<file path="config.mk">
export PLATFORM = ihp-sg13g2
export DESIGN_NAME = pc_ifid_stage
export DESIGN_NICKNAME = d
export VERILOG_FILES = /design/src/rtl/pc_ifid_stage_pkg.sv /design/src/rtl/pc_ifid_stage_perf_counter.sv /design/src/rtl/pc_ifid_stage.sv
export SDC_FILE = /design/constraint.sdc
export NUM_CORES = 1
export LEC_CHECK = 0
export BUFFER_PORTS_ARGS = -buffer_cell sg13g2_buf_1
export CELL_PAD_IN_SITES_DETAIL_PLACEMENT = 1
export CELL_PAD_IN_SITES_GLOBAL_PLACEMENT = 1
export CORE_ASPECT_RATIO = 0.75
export CORE_UTILIZATION = 39
export CTS_CLUSTER_DIAMETER = 80
export CTS_CLUSTER_SIZE = 4
export DETAILED_ROUTE_END_ITERATION = 16
export PLACE_DENSITY_LB_ADDON = 0.3
export SLEW_MARGIN = 20
export SYNTH_ARGS = -nofsm -noshare
export SYNTH_HDL_FRONTEND = slang
export SYNTH_SLANG_ARGS = --single-unit
</file>
<file path="constraint.sdc">
create_clock -name clk -period 1.4 [get_ports clk]
set_input_delay 0 -clock clk [delete_from_list [all_inputs] [get_ports clk]]
set_output_delay 0 -clock clk [all_outputs]
set_load 0.005 [all_outputs]
</file>
<file path="src/rtl/pc_ifid_stage_pkg.sv">
// -----------------------------------------------------------------------------
// pc_ifid_stage_pkg
// Shared types and constants for the fetch stage (PC register + IF/ID register).
//   ifs_state_e   : stall-episode tracker states (RUN / STALL / FLUSH)
//   NOP_INS       : instruction word written into IF/ID on a flush (sll $0,$0,0)
//   STALL_LEN_SAT : saturation value of the stall-length counter
//   word_align()  : clears the byte-offset bits of a redirect target
//   stall_len_inc(): saturating increment of the stall-length counter
// -----------------------------------------------------------------------------
package pc_ifid_stage_pkg;

    typedef enum logic [1:0] {
        IFS_RUN   = 2'b00,
        IFS_STALL = 2'b01,
        IFS_FLUSH = 2'b10
    } ifs_state_e;

    localparam logic [31:0] NOP_INS       = 32'h0000_0000;
    localparam logic [7:0]  STALL_LEN_SAT = 8'd255;
    localparam logic [31:0] PC_STEP       = 32'd4;

    // Redirect targets are word addresses; the low two bits carry no meaning.
    function automatic logic [31:0] word_align(input logic [31:0] addr);
        return addr & 32'hFFFF_FFFC;
    endfunction

    function automatic logic [7:0] stall_len_inc(input logic [7:0] len);
        if (len == STALL_LEN_SAT) begin
            return STALL_LEN_SAT;
        end else begin
            return len + 8'd1;
        end
    endfunction

endpackage

</file>
<file path="src/rtl/pc_ifid_stage_perf_counter.sv">
// -----------------------------------------------------------------------------
// perf_counter
// Free-running event counter with synchronous clear; wraps at 2^W.
// Ports:
//   clk    in  1  clock
//   i_clr  in  1  synchronous clear (highest priority)
//   i_inc  in  1  count enable for this cycle
//   o_cnt  out W  current count (registered)
// -----------------------------------------------------------------------------
module perf_counter #(
    parameter int W = 32
) (
    input  logic         clk,
    input  logic         i_clr,
    input  logic         i_inc,
    output logic [W-1:0] o_cnt
);

    logic [W-1:0] r_cnt;

    // Count register: clear, increment, or hold.
    always_ff @(posedge clk) begin
        if (i_clr) begin
            r_cnt <= '0;
        end else if (i_inc) begin
            r_cnt <= r_cnt + {{(W-1){1'b0}}, 1'b1};
        end else begin
            r_cnt <= r_cnt;
        end
    end

    assign o_cnt = r_cnt;

endmodule

</file>
<file path="src/rtl/pc_ifid_stage.sv">
// -----------------------------------------------------------------------------
// pc_ifid_stage
// Owns the program counter and the IF/ID pipeline register. Applies the hazard
// unit's PCWr/IFIDWr holds, ID-stage redirects (branch/jump/jr), inserts NOP
// bubbles on a redirect, tracks stall episodes and raises a sticky watchdog
// flag when a stall runs for MAX_STALL consecutive cycles.
//
// Optional feature macro: PERF_CNT_EN (performance counters). When undefined
// the Perf* outputs are tied to zero.
//
// Ports:
//   clk           in   1      clock, rising edge
//   rst           in   1      synchronous active-high reset
//   PCWr          in   1      1 = PC may advance
//   IFIDWr        in   1      1 = IF/ID may load
//   Redirect      in   1      ID resolved a taken branch/jump this cycle
//   RedirectPC    in   32     redirect target (bits [1:0] ignored)
//   IMIns         in   32     instruction memory data at PC
//   PC            out  32     fetch address
//   IFIDPC        out  32     PC of the instruction in IF/ID
//   IFIDPCPlus4   out  32     IFIDPC + 4, registered
//   IFIDIns       out  32     instruction in IF/ID (NOP when bubble)
//   IFIDValid     out  1      IFIDIns is a real fetched instruction
//   StallTimeout  out  1      sticky runaway-stall flag, cleared by rst only
//   PerfStallCnt  out  CNT_W  cycles with PCWr==0 and no Redirect
//   PerfFlushCnt  out  CNT_W  cycles with Redirect==1
//   PerfFetchCnt  out  CNT_W  cycles IF/ID loaded a valid instruction
// -----------------------------------------------------------------------------
module pc_ifid_stage
    import pc_ifid_stage_pkg::*;
#(
    parameter logic [31:0] RESET_PC  = 32'h0000_3000,
    parameter int          MAX_STALL = 16,
    parameter int          CNT_W     = 32
) (
    input  logic             clk,
    input  logic             rst,
    input  logic             PCWr,
    input  logic             IFIDWr,
    input  logic             Redirect,
    input  logic [31:0]      RedirectPC,
    input  logic [31:0]      IMIns,
    output logic [31:0]      PC,
    output logic [31:0]      IFIDPC,
    output logic [31:0]      IFIDPCPlus4,
    output logic [31:0]      IFIDIns,
    output logic             IFIDValid,
    output logic             StallTimeout,
    output logic [CNT_W-1:0] PerfStallCnt,
    output logic [CNT_W-1:0] PerfFlushCnt,
    output logic [CNT_W-1:0] PerfFetchCnt
);

    localparam logic [7:0] MAX_STALL_L = 8'(MAX_STALL);

    logic [31:0] r_pc;
    logic [31:0] r_ifid_pc;
    logic [31:0] r_ifid_pc4;
    logic [31:0] r_ifid_ins;
    logic        r_ifid_valid;
    logic        r_timeout;
    ifs_state_e  r_state;
    logic [7:0]  r_stall_len;

    ifs_state_e  w_state_nxt;
    logic [7:0]  w_stall_len_nxt;
    logic [31:0] w_pc_plus4;
    logic [31:0] w_redirect_pc;
    logic        w_pc_hold;
    logic        w_timeout_hit;

    assign w_pc_plus4    = r_pc + PC_STEP;
    assign w_redirect_pc = word_align(RedirectPC);
    // PCWr=1 with IFIDWr=0 is not a legal hazard-unit combination; freezing
    // the PC as well keeps PC and IF/ID consistent instead of skipping a slot.
    assign w_pc_hold     = !PCWr || !IFIDWr;

    // PC register: reset > redirect > hold > sequential advance.
    always_ff @(posedge clk) begin
        if (rst) begin
            r_pc <= RESET_PC;
        end else if (Redirect) begin
            r_pc <= w_redirect_pc;
        end else if (w_pc_hold) begin
            r_pc <= r_pc;
        end else begin
            r_pc <= w_pc_plus4;
        end
    end

    // IF/ID register: reset > flush to bubble > hold > load the fetched slot.
    // On a flush only the instruction/valid are cleared; the PC fields keep
    // their previous value since nothing downstream uses them for a bubble.
    always_ff @(posedge clk) begin
        if (rst) begin
            r_ifid_pc    <= 32'h0000_0000;
            r_ifid_pc4   <= 32'h0000_0000;
            r_ifid_ins   <= NOP_INS;
            r_ifid_valid <= 1'b0;
        end else if (Redirect) begin
            r_ifid_pc    <= r_ifid_pc;
            r_ifid_pc4   <= r_ifid_pc4;
            r_ifid_ins   <= NOP_INS;
            r_ifid_valid <= 1'b0;
        end else if (!IFIDWr) begin
            r_ifid_pc    <= r_ifid_pc;
            r_ifid_pc4   <= r_ifid_pc4;
            r_ifid_ins   <= r_ifid_ins;
            r_ifid_valid <= r_ifid_valid;
        end else begin
            r_ifid_pc    <= r_pc;
            r_ifid_pc4   <= w_pc_plus4;
            r_ifid_ins   <= IMIns;
            r_ifid_valid <= 1'b1;
        end
    end

    // Stall-episode tracker: next state and stall length. A redirect always
    // wins so a flush is never swallowed by a concurrent stall request.
    always_comb begin
        w_state_nxt     = r_state;
        w_stall_len_nxt = r_stall_len;
        case (r_state)
            IFS_RUN, IFS_FLUSH: begin
                if (Redirect) begin
                    w_state_nxt     = IFS_FLUSH;
                    w_stall_len_nxt = 8'd0;
                end else if (!PCWr) begin
                    w_state_nxt     = IFS_STALL;
                    w_stall_len_nxt = 8'd1;
                end else begin
                    w_state_nxt     = IFS_RUN;
                    w_stall_len_nxt = 8'd0;
                end
            end
            IFS_STALL: begin
                if (Redirect) begin
                    w_state_nxt     = IFS_FLUSH;
                    w_stall_len_nxt = 8'd0;
                end else if (!PCWr) begin
                    w_state_nxt     = IFS_STALL;
                    w_stall_len_nxt = stall_len_inc(r_stall_len);
                end else begin
                    w_state_nxt     = IFS_RUN;
                    w_stall_len_nxt = 8'd0;
                end
            end
            default: begin
                w_state_nxt     = IFS_RUN;
                w_stall_len_nxt = 8'd0;
            end
        endcase
    end

    // Watchdog fires on the edge where the stall length becomes MAX_STALL.
    always_comb begin
        if ((w_state_nxt == IFS_STALL) && (w_stall_len_nxt == MAX_STALL_L)) begin
            w_timeout_hit = 1'b1;
        end else begin
            w_timeout_hit = 1'b0;
        end
    end

    // Tracker state register.
    always_ff @(posedge clk) begin
        if (rst) begin
            r_state     <= IFS_RUN;
            r_stall_len <= 8'd0;
        end else begin
            r_state     <= w_state_nxt;
            r_stall_len <= w_stall_len_nxt;
        end
    end

    // Sticky watchdog flag; only reset clears it.
    always_ff @(posedge clk) begin
        if (rst) begin
            r_timeout <= 1'b0;
        end else if (w_timeout_hit) begin
            r_timeout <= 1'b1;
        end else begin
            r_timeout <= r_timeout;
        end
    end

    assign PC           = r_pc;
    assign IFIDPC       = r_ifid_pc;
    assign IFIDPCPlus4  = r_ifid_pc4;
    assign IFIDIns      = r_ifid_ins;
    assign IFIDValid    = r_ifid_valid;
    assign StallTimeout = r_timeout;

`ifdef PERF_CNT_EN
    logic w_stall_inc;
    logic w_flush_inc;
    logic w_fetch_inc;

    assign w_stall_inc = !PCWr && !Redirect;
    assign w_flush_inc = Redirect;
    assign w_fetch_inc = IFIDWr && !Redirect;

    perf_counter #(.W(CNT_W)) u_stall_cnt (
        .clk   (clk),
        .i_clr (rst),
        .i_inc (w_stall_inc),
        .o_cnt (PerfStallCnt)
    );

    perf_counter #(.W(CNT_W)) u_flush_cnt (
        .clk   (clk),
        .i_clr (rst),
        .i_inc (w_flush_inc),
        .o_cnt (PerfFlushCnt)
    );

    perf_counter #(.W(CNT_W)) u_fetch_cnt (
        .clk   (clk),
        .i_clr (rst),
        .i_inc (w_fetch_inc),
        .o_cnt (PerfFetchCnt)
    );
`else
    assign PerfStallCnt = '0;
    assign PerfFlushCnt = '0;
    assign PerfFetchCnt = '0;
`endif

endmodule
</file>
==> run_results.csv, run 1 <==
group,metric,value,unit
sta,finalHoldViolCount,0,
synth,yosysTopAreaCell,"dfrbpq_1",
synth,ys.flop_type,"dfrbpq_1",
worst_hold_path,min_path_type,"in -> reg",
grt,grt_pass1_vias,7222,
sta,finalSetupTns,0,ns
cts,htreeDepth,5,
synth,ys_top_cells_by_count,"buf_1 (151), dfrbpq_1 (134), nand2_1 (119)",
floorplan,ios,295,
worst_setup_path,rr_worst_depth,6,
grt,grt_max_degree,17,
cts,insertion_delay,0.37,ns
grt,grt-ovfl-total,0,
cts,ctsLongestPathBuffers,3,
cts,cts_buffers,49,
power_and_ir_drop,ir_drop,0.0184,V
synth,ys_seq_elements,134,
power_and_ir_drop,p_per_area,615,mW/mm^2
layout,fin_nets,1381,
worst_setup_path,regToRegEndpoint,"PC[25]",
sta,min_period,1.34,ns
outcome,status,"complete, but fails checks",
floorplan,die_height,193,um
placed_design,port_buffers,190,
route,dr.pass1.iters,5,
floorplan,dieArea,0.0474,mm^2
floorplan,nWellTaps,0,
worst_setup_path,regToRegStartpoint,"PC[20]",
floorplan,coreArea,0.0326,mm^2
floorplan,rows,41,
worst_setup_path,crit_start,"PC[20]",
job,cap_violations,0,
sta,finalCritPeriodShare,95.8,%
sta,setup_viol,0,
synth,synthCells,840,
worst_setup_path,endpoint,"PC[25]",
grt,antenna_found_initial,1,
route,vias_per_cell,5.21,
layout,layout-drive-gt1-share,4.94,%
synth,synth.most_common_cell,"buf_1",
floorplan,floorplan.initialDensity,39.9,%
cts,numClockSinks,134,
grt,grt_pass1_wl,56.2,mm
route,drcViolationCount,0,
route,drt_iter0_drc,287,
layout,num_antenna_cells,0,
synth,ys_seq_area_share,50.5,%
worst_setup_path,worstSetupEndpointType,"register",
synth,synth_cell_types,31,
sta,slew-limit-headroom,86.4,%
worst_setup_path,required,1.64,ns
layout,area.growth.synth_to_final,38.7,%
sta,tightest_slew,0.341,ns
route,vias,6860,
synth,avgSynthCellArea,15.5,um^2
worst_setup_path,worstSetupPathType,"reg -> reg",
cts,cts_root_buffer,"buf_8",
worst_setup_path,arrival,1.58,ns
sta,hold_ws,0.0335,ns
outcome,failed_checks,"fanout limit",
sta,drv_slew,0,
worst_setup_path,cp_max_fo,5,
synth,synth_top_cells_by_area,"dfrbpq_1 (51%), buf_1 (8.4%), a21oi_1 (7.6%)",
sta,clock_skew,0.0123,ns
cts,tritoncts,"built",
worst_setup_path,startpoint_type,"register",
synth,syn_area,0.0130,mm^2
floorplan,chipWidth,246,um
route,wl_per_cell,29.3,um
sta,max_freq,746,MHz
grt,grt.total_usage,10.6,%
synth,synth_top_area_share,50.5,%
route,drt-total-wl,38.6,mm
power_and_ir_drop,p_leak,879,nW
placed_design,gp_congestion,0.579,
layout,fillers,2296,
sta,drv_fanout,1,
worst_setup_path,ff2ff_setup_slack,0.06,ns
route,ant_nets,0,
cts,clk_pin_slew,0.03,ns
placed_design,dp_hpwl,29.4,mm
synth,yosysWarnings,1,
[layout by cell type (no fill, tap or decap)]
cell,count
a21o_1,3
a21oi_1,109
a22oi_1,15
and2_1,8
and3_1,3
and4_1,6
and4_2,1
buf_1,295
buf_16,16
buf_2,3
buf_4,2
buf_8,34
dfrbpq_1,134
dlygate4sd3_1,64
inv_1,16
nand2_1,119
nand2b_1,35
nand3_1,17
nand4_1,18
nor2_1,29
nor2_2,1
nor2b_1,14
nor3_1,13
nor3_2,3
nor4_1,10
nor4_2,3
o21ai_1,46
or2_1,12
or2_2,2
or3_1,2
tiehi,134
tielo,102
xnor2_1,31
xor2_1,16
[cells by family after synthesis]
logic type,synth area share [%]
AO/OA/AOI/OAI,12.4
flip-flops,50.5
other,0.112
AND/OR/NAND/NOR,19.8
buffers and inverters,11.9
XOR/XNOR,5.25
[repair_timing]
action / CTS / global route
setup endpoints to repair: 0 / 27
setup buffers: 0 / 4
endpoints found under the hold margin: 65 / 0
gates resized for setup: 0 / 6
hold buffers: 64 / 0
[cell type report]
class                           instances  area, um^2  area share (%)
Sequential cell                       134        6560            36.4
Multi-Input combinational cell        516        4880            27.1
Timing Repair Buffer                  365        3270            18.1
Tie cell                              236        1710            9.51
Clock buffer                           49        1500            8.35
Inverter                               10        54.4           0.302
Clock inverter                          6        32.7           0.181
[per-layer routing]
layer	GRT usage, %	up-vias	wire length [um]
Metal4	0.142	4	1020
Metal1	-	3512	-
Metal3	15.7	145	15700
Metal5	0	-	24
Metal2	28.1	3199	21800
[flip-flops by register name (all words and copies together), names as in the netlist]
signal / flops
IFIDPC: 30
PC: 30
StallTimeout: 1
IFIDIns: 32
IFIDValid: 1
r_state: 2
r_stall_len: 8
IFIDPCPlus4: 30
[through the flow]
stage	power (mW)	setup WS (ns)	area, um^2	cells	util, %
floorplan	5.91	0.177	14700	1074	-
global placement	6.11	0.101	15400	1193	47.1
detailed placement	6.12	0.0586	15400	1193	47.1
CTS	11.1	0.0130	17900	1312	55.1
global route	11.4	-0.0141	18000	1316	55.3
finish	11.1	0.0593	18000	1316	55.3
[worst max-delay path, stage by stage, from the launching register on]
cell      delay, ns
dfrbpq_1       0.18
buf_1          0.15
nand3_1        0.20
nor4_1         0.24
nand4_1        0.21
xor2_1         0.14
a21oi_1        0.09
[worst min-delay path by stage]
stage	start	endpoint	slack (ns)	cells after the start
after global placement	IMIns[30]	IFIDIns[30]	0.17	3
after floorplan	RedirectPC[28]	PC[28]	0.1	2
after detailed placement	IMIns[21]	IFIDIns[21]	0.17	3
after global routing	IFIDWr	IFIDIns[2]	0.03	4
final	Redirect	PC[14]	0.03	4
after CTS	IFIDWr	IFIDIns[2]	0.02	4
[power by group]
part,internal (mW),total (mW),switching (mW)
registers,5.37,5.45,0.0755
logic,0.322,0.785,0.464
clock network,3.40,4.86,1.46
total,9.09,11.1,2.00
Note: power is estimated with default switching activity, not from simulation.
==> run 2, diff against run 1 <==
--- a/config.mk
+++ b/config.mk
@@ -6,10 +6,8 @@
 export NUM_CORES = 1
 export LEC_CHECK = 0
 export BUFFER_PORTS_ARGS = -buffer_cell sg13g2_buf_1
-export CELL_PAD_IN_SITES_DETAIL_PLACEMENT = 1
-export CELL_PAD_IN_SITES_GLOBAL_PLACEMENT = 1
 export CORE_ASPECT_RATIO = 0.75
-export CORE_UTILIZATION = 39
+export CORE_UTILIZATION = 51
 export CTS_CLUSTER_DIAMETER = 80
 export CTS_CLUSTER_SIZE = 4
 export DETAILED_ROUTE_END_ITERATION = 16
==> constraint.sdc (replaced) <==
create_clock -name clk -period 1.4 [get_ports clk]
set_input_delay 0.35 -clock clk [delete_from_list [all_inputs] [get_ports clk]]
set_output_delay 0.35 -clock clk [all_outputs]
set_load 0.005 [all_outputs]
==> run_results.csv, run 2 (synthesis results as in run 1) <==
group,metric,value,unit
outcome,status,"complete, but fails checks",
outcome,failed_checks,"fanout limit",
placed_design,port_buffers,190,
layout,fillers,1237,
worst_setup_path,path_cells,"nand4_1 -> buf_1 -> nor3_2 -> and4_1 -> xnor2_1 -> a21oi_1",
floorplan,nWellTaps,0,
worst_setup_path,worstSetupEndpointType,"register",
worst_setup_path,required,1.63,ns
cts,clk_pin_slew,0.03,ns
worst_setup_path,cp_max_fo,5,
sta,setup_slack,0.0210,ns
cts,insertion_delay,0.37,ns
worst_setup_path,startpoint_type,"register",
worst_setup_path,worst-path-buf-inv,1,
route,vias_per_cell,5.02,
worst_setup_path,crit_path_max_incr_delay,0.21,ns
power_and_ir_drop,internal_power,9.01,mW
power_and_ir_drop,p_seq_share,49.8,%
power_and_ir_drop,power,10.9,mW
sta,min_period,1.38,ns
placed_design,pre_cts_slack,-0.175,ns
sta,drv_fanout,1,
grt,grt_pass1_wl,48.0,mm
power_and_ir_drop,ir_drop,0.0108,V
power_and_ir_drop,switching_power,1.90,mW
floorplan,ios,295,
grt,antenna_found_initial,0,
placed_design,post-place-cells,1210,
route,drt_iter0_drc,356,
power_and_ir_drop,p_leak,583,nW
layout,layout-drive-gt1-share,6.38,%
job,cap_violations,0,
layout,fin_cells,1269,
floorplan,floorplan.initialDensity,51.9,%
power_and_ir_drop,p_clk_share,44.0,%
layout,final_cell_mix,"buf_1 (298), tiehi (134), dfrbpq_1 (131)",
worst_hold_path,min_path_type,"in -> reg",
placed_design,dp_hpwl,25.8,mm
floorplan,coreArea,0.0250,mm^2
worst_setup_path,worstSetupPathType,"reg -> reg",
grt,grt_max_degree,17,
worst_setup_path,arrival,1.61,ns
layout,mostFrequentLayoutCell,"buf_1",
floorplan,rows,36,
sta,tightest_slew,0.287,ns
sta,clock_skew,0.00921,ns
route,vias,6367,
cts,cts_buffers,49,
worst_setup_path,cp_top_family,"simple AND/OR/NAND/NOR gates",
route,drcViolationCount,0,
placed_design,gp_congestion,0.544,
worst_setup_path,cp_slowest_cell,"dfrbpq_1",
sta,max_freq,725,MHz
cts,cts_root_buffer,"buf_8",
sta,slew-limit-headroom,88.6,%
cts,htreeDepth,5,
sta,finalHoldViolCount,0,
grt,grt-ovfl-total,0,
power_and_ir_drop,switching_share,17.4,%
route,wl_per_cell,25.3,um
layout,largest_reg_flops,32,
route,drt-total-wl,32.0,mm
power_and_ir_drop,p_per_area,635,mW/mm^2
sta,drv_slew,0,
cts,numClockSinks,134,
sta,finalCritPeriodShare,98.5,%
layout,area.growth.synth_to_final,32.2,%
cts,ctsLongestPathBuffers,3,
power_and_ir_drop,comb_power_share,6.2,%
layout,fin_nets,1334,
sta,hold_ws,0.152,ns
sta,setup_viol,0,
route,dr.pass1.iters,6,
grt,grt.total_usage,11.0,%
grt,grt_pass1_vias,6508,
route,ant_nets,0,
layout,num_antenna_cells,0,
cts,tritoncts,"built",
floorplan,chipWidth,219,um
floorplan,dieArea,0.0380,mm^2
sta,finalSetupTns,0,ns
floorplan,die_height,173,um
-- run 2: cell types whose count changed in the layout (fill, tap and decap cells not counted), sizes merged --
| cell | delta |
|---|---|
| dlygate4sd3 | -64 |
| buf | +17 |
-- run 2: final cells by class --
cell class	count	area, um^2	area share (%)
Sequential cell	134	6570	38.3
Tie cell	236	1710	9.97
Multi-Input combinational cell	516	4870	28.4
Clock inverter	6	32.7	0.190
Timing Repair Buffer	318	2430	14.1
Clock buffer	49	1500	8.76
Inverter	10	54.4	0.317
-- run 2: final timing paths --
kind,slack (ns),cells past startpoint,startpoint,end
setup / recovery,0.02,6,PC[4],IFIDPCPlus4[14]
hold / removal,0.15,3,RedirectPC[28],PC[28]
setup reg to reg,0.02,6,PC[4],IFIDPCPlus4[14]
hold reg to reg,0.29,2,IFIDPC[3],IFIDPC[3]
-- run 2: power by group through the flow --
stage                     Combinational, mW  Clock (mW)  Sequential [mW]
final                                 0.676        4.80             5.44
after global placement                0.634           0             5.47
after global routing                  0.760        5.04             5.45
after CTS                             0.651        4.83             5.43
after detailed placement              0.644           0             5.47
after floorplan                       0.437           0             5.47
-- run 2: routing by layer --
| layer | up-vias | global-route usage [%] | wire length, um |
|---|---|---|---|
| Metal1 | 3419 | - | - |
| Metal2 | 2840 | 28.5 | 18100 |
| Metal3 | 108 | 16.7 | 13400 |
| Metal4 | 0 | 0.0688 | 549 |
| Metal5 | - | 0 | 0 |
-- run 2: tightest hold or removal path, delay by kind of cell --
family | cells | cell delay, ns
simple gates | 1 | 0.04
buf+inv | 1 | 0.05
compound gates | 1 | 0.04
-- run 2: metrics by stage --
step                      cell area, um^2  utilization, %
after floorplan                     14700               -
after global placement              15500            62.1
after detailed placement            15600            62.2
after CTS                           17100            68.4
after global routing                17200            68.6
final                               17200            68.6
-- run 2: repair_timing --
item,4_1_cts,5_1_grt
setup buffers,0,4
resized for setup,0,10
hold buffers,0,0
setup endpoints to repair,0,14
==> run 3, diff against run 2 <==
--- a/config.mk
+++ b/config.mk
@@ -11,6 +11,7 @@
 export CTS_CLUSTER_DIAMETER = 80
 export CTS_CLUSTER_SIZE = 4
 export DETAILED_ROUTE_END_ITERATION = 16
+export MAX_ROUTING_LAYER = Metal4
 export PLACE_DENSITY_LB_ADDON = 0.3
 export SLEW_MARGIN = 20
 export SYNTH_ARGS = -nofsm -noshare
==> run_results.csv, run 3 (synthesis results as in run 1) <==
group,metric,value,unit
layout,multi_input_area,0.00487,mm^2
grt,grt_pass1_wl,48.0,mm
cts,cts_buffers,49,
cts,clk_pin_slew,0.03,ns
worst_setup_path,endpoint,"IFIDPCPlus4[14]",
route,vias_per_cell,5.03,
grt,grt-ovfl-total,0,
layout,largest_reg_flops,32,
job,cap_violations,0,
sta,slew-limit-headroom,88.8,%
route,vias,6380,
route,drt_iter0_drc,327,
floorplan,floorplan.initialDensity,51.9,%
layout,fin_nets,1334,
grt,antenna_found_initial,0,
sta,finalHoldViolCount,0,
layout,design_area,0.0172,mm^2
sta,tightest_slew,0.280,ns
worst_setup_path,regToRegStartpoint,"PC[4]",
worst_setup_path,required,1.64,ns
power_and_ir_drop,p_leak,583,nW
sta,clock_skew,0.00771,ns
layout,num_antenna_cells,0,
sta,drv_fanout,1,
sta,setup_viol,0,
floorplan,die_height,173,um
worst_setup_path,ff2ff_setup_slack,0.06,ns
worst_setup_path,startpoint_type,"register",
power_and_ir_drop,ir_drop,0.0109,V
layout,final_cell_mix,"buf_1 (298), tiehi (134), dfrbpq_1 (131)",
route,dr.pass1.iters,5,
cts,cts_hold_buf,0,
floorplan,chipWidth,219,um
sta,min_period,1.34,ns
floorplan,dieArea,0.0380,mm^2
cts,insertion_delay,0.37,ns
power_and_ir_drop,p_per_area,636,mW/mm^2
layout,regArea,0.00657,mm^2
floorplan,nWellTaps,0,
route,wl_per_cell,25.3,um
cts,ctsLongestPathBuffers,3,
placed_design,place_area,0.0156,mm^2
layout,fillers,1237,
outcome,status,"complete, but fails checks",
sta,finalCritPeriodShare,95.8,%
route,drcViolationCount,0,
worst_setup_path,rr_worst_depth,6,
layout,area.growth.synth_to_final,32.2,%
placed_design,gp_congestion,0.680,
sta,drv_slew,0,
power_and_ir_drop,power,10.9,mW
outcome,failed_checks,"fanout limit",
worst_setup_path,cp_max_fo,5,
floorplan,rows,36,
layout,mostFrequentLayoutCell,"buf_1",
worst_setup_path,crit_start,"PC[4]",
cts,htreeDepth,5,
floorplan,coreArea,0.0250,mm^2
layout,layout-drive-gt1-share,6.38,%
cts,tritoncts,"built",
grt,grt_pass1_vias,6564,
worst_hold_path,min_path_type,"in -> reg",
worst_setup_path,arrival,1.58,ns
cts,cts_root_buffer,"buf_8",
cts,numClockSinks,134,
route,drt-total-wl,32.0,mm
sta,max_freq,746,MHz
placed_design,port_buffers,190,
worst_setup_path,worstSetupEndpointType,"register",
floorplan,ios,295,
worst_setup_path,regToRegEndpoint,"IFIDPCPlus4[14]",
grt,grt.total_usage,15.2,%
worst_setup_path,worstSetupPathType,"reg -> reg",
route,ant_nets,0,
grt,grt_max_degree,17,
placed_design,dp_hpwl,25.8,mm
run 3: how the worst min path moves through the flow:
stage,from,to,slack [ns],depth (start not counted)
3_5_place_dp,IFIDPC[3],IFIDPC[3],0.29,2
6_report,RedirectPC[28],PC[28],0.15,3
2_1_floorplan,r_state[0],r_state[1],0.27,1
5_1_grt,IMIns[15],IFIDIns[15],0.13,3
4_1_cts,IMIns[30],IFIDIns[30],0.14,3
3_3_place_gp,IFIDPC[4],IFIDPC[4],0.28,2
run 3: through the flow:
step                instances  utilization [%]  setup TNS, ns  hold slack [ns]  setup WS, ns
global route             1269             68.6        -0.0551            0.134       -0.0452
CTS                      1265             68.4              0            0.137        0.0500
finish                   1269             68.6              0            0.151        0.0595
global placement         1207             62.1              0            0.283        0.0563
detailed placement       1210             62.2         -0.875            0.289        -0.175
floorplan                1074                -              0            0.272         0.156
run 3: critical path, stage by stage (launching register included):
cell      delay, ns
dfrbpq_1       0.21
nand4_1        0.18
buf_1          0.17
nor3_2         0.17
and4_1         0.21
xnor2_1        0.16
a21oi_1        0.12
run 3: timing repair:
action / 4_1_cts / 5_1_grt
resized for setup: 0 / 10
endpoints found under the setup margin: 0 / 14
setup buffers: 0 / 4
run 3: power breakdown:
part	internal (mW)	switching [mW]
clock network	3.39	1.41
registers	5.37	0.0643
logic	0.246	0.430
run 3: layout make-up:
| type | count | area share [%] |
|---|---|---|
| flip-flops and latches | 134 | 38.3 |
| multi-input cells | 516 | 28.4 |
| clock buffers | 49 | 8.76 |
| tie cells | 236 | 9.97 |
| inverters | 10 | 0.317 |
| clock inverters | 6 | 0.190 |
| repair buffers | 318 | 14.1 |
run 3: metal layers:
metal / wire (um) / up-vias / track usage (%) / share of wire [%]
Metal5: 0 / - / - / 0
Metal4: 578 / 0 / 0.0688 / 1.8
Metal3: 13400 / 109 / 16.7 / 42
Metal2: 18100 / 2853 / 28.5 / 56
Metal1: - / 3418 / - / -
